`src/rtl/icache_direct.sv`:
```
// Direct-mapped, read-only instruction cache with single-request line refill.
// Optional hit/miss counters are enabled by defining ICACHE_STATS_EN.
module icache_direct #(
  parameter int LINES = 8,
  parameter int IDX_W = 3
) (
  input  logic          clk,
  input  logic          rst_n,
  input  logic [31:0]   IR_addr,
  output logic [31:0]   IR,
  output logic          ic_stall,
  input  logic          flush,
  output logic          mem_read,
  output logic [27:0]   mem_addr,
  input  logic [127:0]  mem_rdata,
`ifdef ICACHE_STATS_EN
  input  logic          mem_ready,
  output logic [31:0]   hit_cnt,
  output logic [31:0]   miss_cnt
`else
  input  logic          mem_ready
`endif
);

  localparam int TAG_W = 28 - IDX_W;

  typedef enum logic {IDLE, FILL} state_t;

  state_t             state, state_nxt;
  logic [LINES-1:0]   valid;
  logic [TAG_W-1:0]   tag_store  [LINES];
  logic [127:0]       data_store [LINES];
  logic               flush_pend;

  logic [IDX_W-1:0]   idx;
  logic [TAG_W-1:0]   tag;
  logic [1:0]         offset;
  logic [IDX_W-1:0]   fill_idx;
  logic [TAG_W-1:0]   fill_tag;
  logic               hit;
  logic               start_fill;
  logic               fill_done;
  logic [127:0]       line_rd;
  logic [31:0]        hit_word;
  logic               unused_addr_bits;

  assign idx    = IR_addr[IDX_W+3:4];
  assign tag    = IR_addr[31:IDX_W+4];
  assign offset = IR_addr[3:2];
  assign unused_addr_bits = ^IR_addr[1:0];

  // The refill targets the latched line, not whatever the core presents now.
  assign fill_idx = mem_addr[IDX_W-1:0];
  assign fill_tag = mem_addr[27:IDX_W];

  assign hit        = valid[idx] && (tag_store[idx] == tag);
  assign start_fill = (state == IDLE) && !hit;
  assign fill_done  = (state == FILL) && mem_read && mem_ready;

  always_comb begin
    // NOTE: every comb output gets a default first so no path can infer a latch.
    line_rd  = data_store[idx];
    hit_word = line_rd[31:0];
    unique case (offset)
      2'd0: hit_word = line_rd[31:0];
      2'd1: hit_word = line_rd[63:32];
      2'd2: hit_word = line_rd[95:64];
      2'd3: hit_word = line_rd[127:96];
    endcase
  end

  // FSM: state register
  always_ff @(posedge clk or negedge rst_n) begin
    // NOTE: sequential state uses non-blocking assignments so all flops update together.
    if (!rst_n) state <= IDLE;
    else        state <= state_nxt;
  end

  // FSM: next-state logic
  always_comb begin
    state_nxt = state;
    unique case (state)
      IDLE: if (start_fill) state_nxt = FILL;
      FILL: if (fill_done)  state_nxt = IDLE;
    endcase
  end

  // FSM: outputs to the core
  always_comb begin
    IR       = '0;
    ic_stall = 1'b1;
    if ((state == IDLE) && hit) begin
      IR       = hit_word;
      ic_stall = 1'b0;
    end
  end

  // Request handshake, valid bits and deferred flush
  always_ff @(posedge clk or negedge rst_n) begin
    if (!rst_n) begin
      mem_read   <= 1'b0;
      mem_addr   <= '0;
      valid      <= '0;
      flush_pend <= 1'b0;
    end else begin
      if (start_fill) begin
        mem_read <= 1'b1;
        mem_addr <= IR_addr[31:4];
      end else if (fill_done) begin
        mem_read <= 1'b0;
      end

      if ((state == IDLE) && flush) valid <= '0;

      if (state == FILL) begin
        if (flush) flush_pend <= 1'b1;
        if (fill_done) begin
          flush_pend <= 1'b0;
          // A flush seen at any point during the fill also discards the new line.
          if (flush_pend || flush) valid <= '0;
          else                     valid[fill_idx] <= 1'b1;
        end
      end
    end
  end

  // NOTE: tag/data arrays are not reset; the valid bits alone gate their use.
  always_ff @(posedge clk) begin
    if (fill_done) begin
      data_store[fill_idx] <= mem_rdata;
      tag_store[fill_idx]  <= fill_tag;
    end
  end

`ifdef ICACHE_STATS_EN
  always_ff @(posedge clk or negedge rst_n) begin
    if (!rst_n) begin
      hit_cnt  <= '0;
      miss_cnt <= '0;
    end else begin
      if ((state == IDLE) && hit) hit_cnt  <= hit_cnt + 32'd1;
      if (start_fill)             miss_cnt <= miss_cnt + 32'd1;
    end
  end
`endif

endmodule

```
`config.mk`:
```
export PLATFORM = asap7
export DESIGN_NAME = icache_direct
export DESIGN_NICKNAME = d
export VERILOG_FILES = /design/src/rtl/icache_direct.sv
export SDC_FILE = /design/constraint.sdc
export NUM_CORES = 1
export LEC_CHECK = 0
export BUFFER_PORTS_ARGS = -buffer_cell BUFx4_ASAP7_75t_R
export CAP_MARGIN = 20
export CORE_ASPECT_RATIO = 1.25
export CORE_MARGIN = 2
export CORE_UTILIZATION = 60
export CORNER = TC
export CTS_CLUSTER_DIAMETER = 20
export DETAILED_ROUTE_END_ITERATION = 10
export GPL_ROUTABILITY_DRIVEN = 0
export PLACE_DENSITY = 0.82
export SLEW_MARGIN = 20
export SYNTH_ARGS = -nofsm -noshare
export SYNTH_HDL_FRONTEND = slang
export SYNTH_SLANG_ARGS = --single-unit
```
`constraint.sdc`:
```
# times in ps, capacitances in fF
create_clock -name clk -period 840 [get_ports clk]
set_input_delay 210 -clock clk [delete_from_list [all_inputs] [get_ports clk]]
set_output_delay 210 -clock clk [all_outputs]
set_load 0.5 [all_outputs]
```
==> results.py, run 1 <==
metrics = {
    "status": {
        "status": "finished with violations",
        "violations": "slew limit, setup timing",
    },
    "timing": {
        "tightest_slew_ps": 345,
        "drv_slew": 31,
        "hold_violations": 0,
        "fin_skew_ps": 14.2,
        "fmax_mhz": 1150,
        "period_minus_slack_ps": 870,
        "timing.final.ws_setup_ps": -30.3,
        "fin_crit_sh_pct": 104,
        "rsz0062_at_grt": "false",
        "slew_headroom_pct": -7.95,
        "setup_viol_count_final": 13,
    },
    "power_and_ir_drop": {
        "p_seq_share_pct": 53.9,
        "p_int_mw": 2.52,
        "power_switching_uw": 751,
        "vdd_drop_max_mv": 2.35,
        "p_per_area_nw_per_um2": 3650,
        "clockPowerShare_pct": 38.4,
        "leakagePower_nw": 894,
        "switching_share_pct": 23.0,
        "p_comb_share_pct": 7.7,
    },
    "detailed_routing": {
        "antenna_left": 0,
        "drtPass1Iterations": 5,
        "routed_wl_mm": 20.4,
        "drc": 0,
        "drt-m2-wl_mm": 6.76,
        "drt-initial-drc-count": 2030,
        "vias": 59600,
        "wl_m3_mm": 9.82,
        "wire_per_inst_um": 2.86,
        "routed-wl-m4_mm": 3.24,
        "vias_per_cell": 8.37,
    },
    "min_path": {
        "hp-start": "mem_addr[20]$_DFFE_PN0P_",
        "timing.hold.worst.class": "reg2reg",
        "min_to": "mem_addr[20]$_DFFE_PN0P_",
        "min_path_cells": 1,
    },
    "place": {
        "place_area_um2": 866,
        "pre_cts_slack_ps": 7.23,
        "dpl.hpwl_mm": 12.5,
        "port_buffers": 223,
    },
    "yosys": {
        "postSynthCellCount": 6789,
        "synth-async-reset-ratio_pct": 3.09,
        "synth_top_area_share_pct": 41.7,
        "yosysMostFrequentCell": "DFFHQNx1",
        "yosys-top-cells-area": "DFFHQNx1, AO21x1, NAND2x1, OA211x2, AND2x2",
        "seq_area_frac_synth_pct": 43.4,
        "synth.avg_cell_area_um2": 0.126,
        "yosysWarnings": 1,
        "ys_ff_latch": 1263,
        "synth_area_um2": 856,
        "synth_common_cells": "DFFHQNx1, AO21x1, NAND2x1",
        "yosysTopAreaCell": "DFFHQNx1",
        "yosys_most_used_dff": "DFFHQNx1",
        "synth_cell_types": 40,
    },
    "floorplanning": {
        "core_area_um2": 1410,
        "io_pins": 226,
        "num_rows": 155,
        "initial_core_util_pct": 60.7,
        "die_h_um": 46.2,
        "die_w_um": 37.8,
        "dieArea_um2": 1750,
    },
    "global_route": {
        "grtUsageTotal_pct": 13.4,
        "grt_pass1_vias": 53000,
        "grt_pass1_wl_mm": 30.1,
        "grt_overflow": 0,
        "grt_max_degree": 147,
    },
    "cells_and_area": {
        "nets": 6855,
        "drive_gt1_share_pct": 29.1,
        "n_antenna_cell": 0,
        "postLayoutCellArea_um2": 895,
        "area_growth_pct": 4.51,
    },
    "setup_path": {
        "cp_num_cells": 9,
        "reg2reg_to": "data_store[1][58]$_DFFE_PP_",
        "regToRegSetupSlack_ps": 301,
        "cpPeakStageDelay_ps": 89,
        "required_ps": 630,
        "cpMostUsedCell": "OA21x2",
        "cp_top_family": "compound AO/OA/AOI/OAI gates",
        "cp_max_fo": 146,
        "worstSetupEndpointType": "output pin",
        "reg2reg_depth": 6,
        "critPathLaunchType": "input port",
        "timing.rr.start": "state$_DFF_PN0_",
        "arrival_ps": 660,
        "path_cells": "BUFx12 -> BUFx6f -> BUFx10 -> OA211x2 -> OR3x1 -> OA21x2 -> AO32x1 -> OA21x2 -> BUFx4",
        "critPathKind": "in2out",
        "cpMaxStageDelayCell": "OA211x2",
        "crit_buf_inv": 4,
    },
    "clocking": {
        "cts_buffer_depth": 3,
        "cts_tree": "done",
        "path_clk_slew_ps": 22,
        "cts-buffers-inserted": 61,
        "clkLatencyLatePin_ps": 117,
        "htree_levels": 2,
        "cts-root-buf": "BUFx8",
        "clock_sinks": 1263,
    },
    "run": {
        "drv_cap": 0,
    },
}
[cell usage in the layout (no fill, tap or decap), types with 27 or more instances in the layout]
cell type	count
AO32x1	31
NOR2x1	553
AO33x2	51
DFFASRHQNx1	39
OAI22x1	27
NAND2x1	792
AO21x1	1107
AND2x2	553
OA211x2	544
BUFx6f	47
DFFHQNx1	1224
BUFx16f	58
OA21x2	295
BUFx3	64
OR3x1	253
TIEHIx1	39
INVx1	600
BUFx4	220
[worst max-delay path by stage]
stage / start / end
floorplan: IR_addr[4] / IR[30]
global placement: IR_addr[6] / IR[28]
detailed placement: IR_addr[6] / IR[28]
CTS: IR_addr[6] / IR[28]
global route: IR_addr[5] / IR[24]
finish: IR_addr[5] / IR[29]
[logic make-up after synthesis]
kind of cell | synth area share, %
AND/OR/NAND/NOR | 22.9
AO/OA/AOI/OAI | 25.8
flip-flops | 43.4
buffers and inverters | 7.82
XOR/XNOR | 0.0562
other | 0.00511
[flip-flops by register name, indices dropped and copies added (netlist names)]
register,cells
data_store,1024
flush_pend,1
mem_addr,28
mem_read,1
state,1
tag_store,200
valid,8
[timing repair]
| action | CTS | global route |
|---|---|---|
| setup buffers | 0 | 2 |
| endpoints found under the setup margin | 0 | 27 |
| hold buffers | 0 | 0 |
| gates resized for setup | 0 | 4 |
[stage by stage]
step                      utilization (%)  hold slack [ps]  setup TNS, ps  total power, mW  std cells
final                                63.4             56.6           -246             3.27       7128
after global routing                 63.4             58.5              0             3.32       7128
after CTS                            63.3             56.9              0             3.27       7121
after detailed placement             61.4             57.4              0             2.08       7009
after global placement               61.4             56.6              0             2.08       7009
after floorplan                         -             55.0              0             2.01       6827
[power by group through the flow]
stage | combinational, mW | clock (mW) | sequential, mW
floorplan | 0.176 | 0 | 1.83
global placement | 0.246 | 0 | 1.83
detailed placement | 0.247 | 0 | 1.83
CTS | 0.248 | 1.25 | 1.77
global route | 0.259 | 1.30 | 1.76
finish | 0.251 | 1.25 | 1.76
[area by class of cell]
| class | instances | area (µm²) |
|---|---|---|
| Clock inverter | 9 | 1.17 |
| Multi-Input combinational cell | 4375 | 417 |
| Tie cell | 39 | 1.71 |
| Timing Repair Buffer | 348 | 39.2 |
| Inverter | 603 | 26.6 |
| Clock buffer | 103 | 25.7 |
| Sequential cell | 1263 | 372 |
| Tap cell | 388 | 11.3 |
| Fill cell | 7040 | 516 |
[routing by layer]
layer  track usage, %  share of wire (%)  up-vias
M7                  0                  0        -
M6                  0             0.0098        0
M5               2.40                2.7        6
M4               4.82                 16      315
M3               27.5                 48     4361
M2               30.6                 33    32600
M1                  -                  -    22400
Power figures use the tool's default switching activity.
==> inputs of run 2 (changes only) <==
Settings changed: HOLD_SLACK_MARGIN set to 15.0.
Clock period 840 ps to 992 ps, I/O delays scaled along.
==> run 2 against run 1 <==
Compared with the run above:
- the run ends with slew limit unresolved
- combinational power decreased by 16%
- non-clock buffer count fell by 45
- clock-buffer cell count stayed put
- sequential power shrank 15%
- highest routed layer is now M7
- utilization down 0.32 points
- sequential cell count unchanged
==> results.py, run 2 (synthesis gave the netlist of run 1 again) <==
metrics = {
    "detailed_routing": {
        "drc": 0,
        "vias_per_cell": 8.37,
        "drt-initial-drc-count": 1696,
        "antenna_left": 0,
        "drtPass1Iterations": 5,
        "routed_wl_mm": 20.4,
        "vias": 59300,
        "wire_per_inst_um": 2.88,
    },
    "global_route": {
        "grt_overflow": 0,
        "grt_pass1_vias": 52800,
        "grtUsageTotal_pct": 13.5,
        "grt_pass1_wl_mm": 30.1,
        "grt_max_degree": 170,
    },
    "timing": {
        "tightest_slew_ps": 381,
        "fin_skew_ps": 16.8,
        "hold_violations": 0,
        "period_minus_slack_ps": 983,
        "fmax_mhz": 1020,
        "rsz0062_at_grt": "false",
        "drv_slew": 86,
        "setup_viol_count_final": 0,
        "fin_crit_sh_pct": 99.1,
        "setup-tns-final_ps": 0,
        "slew_headroom_pct": -19.1,
    },
    "cells_and_area": {
        "largest_reg_flops": 1024,
        "finalNonFillerCells": 7087,
        "drive_gt1_share_pct": 28.6,
        "area_growth_pct": 3.98,
        "regMostFlops": "data_store",
        "nets": 6810,
        "final_cell_mix": "DFFHQNx1, AO21x1, NAND2x1, INVx1",
        "final_common_cell": "DFFHQNx1",
        "fin_util_pct": 63.1,
        "top_regs": "data_store x1024, tag_store x200, mem_addr x28",
        "n_antenna_cell": 0,
    },
    "clocking": {
        "clkLatencyLatePin_ps": 120,
        "cts_buffer_depth": 3,
        "hold_buffers": 0,
        "path_clk_slew_ps": 18,
        "clock_sinks": 1263,
        "cts-root-buf": "BUFx8",
        "post-cts-setup-buffers": 0,
        "cts-buffers-inserted": 61,
        "cts_tree": "done",
        "htree_levels": 2,
        "ctsResizeCount": 0,
    },
    "place": {
        "dpl.hpwl_mm": 12.0,
        "port_buffers": 223,
        "placedCellCount": 6971,
    },
    "setup_path": {
        "cpMaxStageDelayCell": "OA211x2",
        "path_cells": "BUFx12 -> BUFx10 -> OA211x2 -> OR3x1 -> AO33x2 -> OA21x2 -> BUFx4",
        "cp_max_fo": 128,
        "worstSetupEndpointType": "output pin",
        "arrival_ps": 735,
        "cp_top_family": "compound AO/OA/AOI/OAI gates",
        "required_ps": 744,
        "cpPeakStageDelay_ps": 95,
        "critPathKind": "in2out",
        "critPathLaunchType": "input port",
        "crit_buf_inv": 3,
    },
    "floorplanning": {
        "num_rows": 155,
        "io_pins": 226,
        "core_area_um2": 1410,
        "dieArea_um2": 1750,
        "die_h_um": 46.2,
        "initial_core_util_pct": 60.7,
        "die_w_um": 37.8,
    },
    "status": {
        "status": "finished with violations",
        "violations": "slew limit",
    },
    "power_and_ir_drop": {
        "vdd_drop_max_mv": 2.26,
        "p_per_area_nw_per_um2": 3140,
        "leakagePower_nw": 883,
    },
    "min_path": {
        "timing.hold.worst.class": "reg2reg",
    },
    "run": {
        "drv_cap": 0,
    },
}
[run 2: cell types whose count changed in the layout (fill, tap and decap cells not counted), moves of 2 or more]
cell and delta:
BUFx3 -23, BUFx6f -18, BUFx10 +7, BUFx2 -7, BUFx24 -4, CKINVDCx5p33 +3
INVx3 +2, INVx4 +2, INVx6 -2
[run 2: worst register-to-register path: cells and delay by family, from the launching register on]
family                 cells  stage delay [ps]
DFF                        1               65
buffers and inverters      2              171
AOI/OAI and AO/OA          1               28
and+or+nand+nor            4              250
[run 2: layout make-up]
class,count,area [µm²]
multi-input combinational,4375,417
tie,39,1.71
tap,388,11.3
clock inverter,13,2.06
inverter,603,26.5
fill,6929,520
sequential,1263,372
timing repair buffer,303,32.9
clock buffer,103,26.6
[run 2: worst paths after layout]
kind	start	endpoint	slack, ps	cells after the start
max	IR_addr[4]	IR[22]	9	7
min	mem_addr[19]$_DFFE_PN0P_	mem_addr[19]$_DFFE_PN0P_	57	1
max reg2reg	state$_DFF_PN0_	data_store[7][33]$_DFFE_PP_	464	7
min reg2reg	mem_addr[19]$_DFFE_PN0P_	mem_addr[19]$_DFFE_PN0P_	57	1
max in group asynchronous	rst_n	mem_addr[25]$_DFFE_PN0P_	801	1
min in group asynchronous	rst_n	mem_addr[3]$_DFFE_PN0P_	143	1
[run 2: power breakdown]
group / total [mW] / switching, mW / leakage (nW) / internal, mW
logic: 0.210 / 0.116 / 570 / 0.0929
clock network: 1.09 / 0.526 / 42.4 / 0.565
registers: 1.49 / 0 / 271 / 1.49
total: 2.79 / 0.642 / 883 / 2.15
[run 2: metrics by stage]
stage	setup WS [ps]	instance area [µm²]	hold slack (ps)	total power, mW
after floorplan	131	858	55.0	1.70
after global placement	37.1	861	56.7	1.75
after detailed placement	34.8	861	57.3	1.76
after CTS	34.4	890	56.8	2.79
after global routing	9.16	890	57.6	2.84
final	9.33	890	57.0	2.79
[run 2: routing by layer]
layer	GRT usage (%)	share of wire, %	wire length, µm	vias to the layer above
M7	0.0283	0.044	9	-
M5	2.34	2.6	533	13
M2	31.0	33	6770	32300
M1	-	-	-	22300
M4	4.72	16	3290	301
M3	27.5	48	9820	4413
M6	0	0.034	7	4
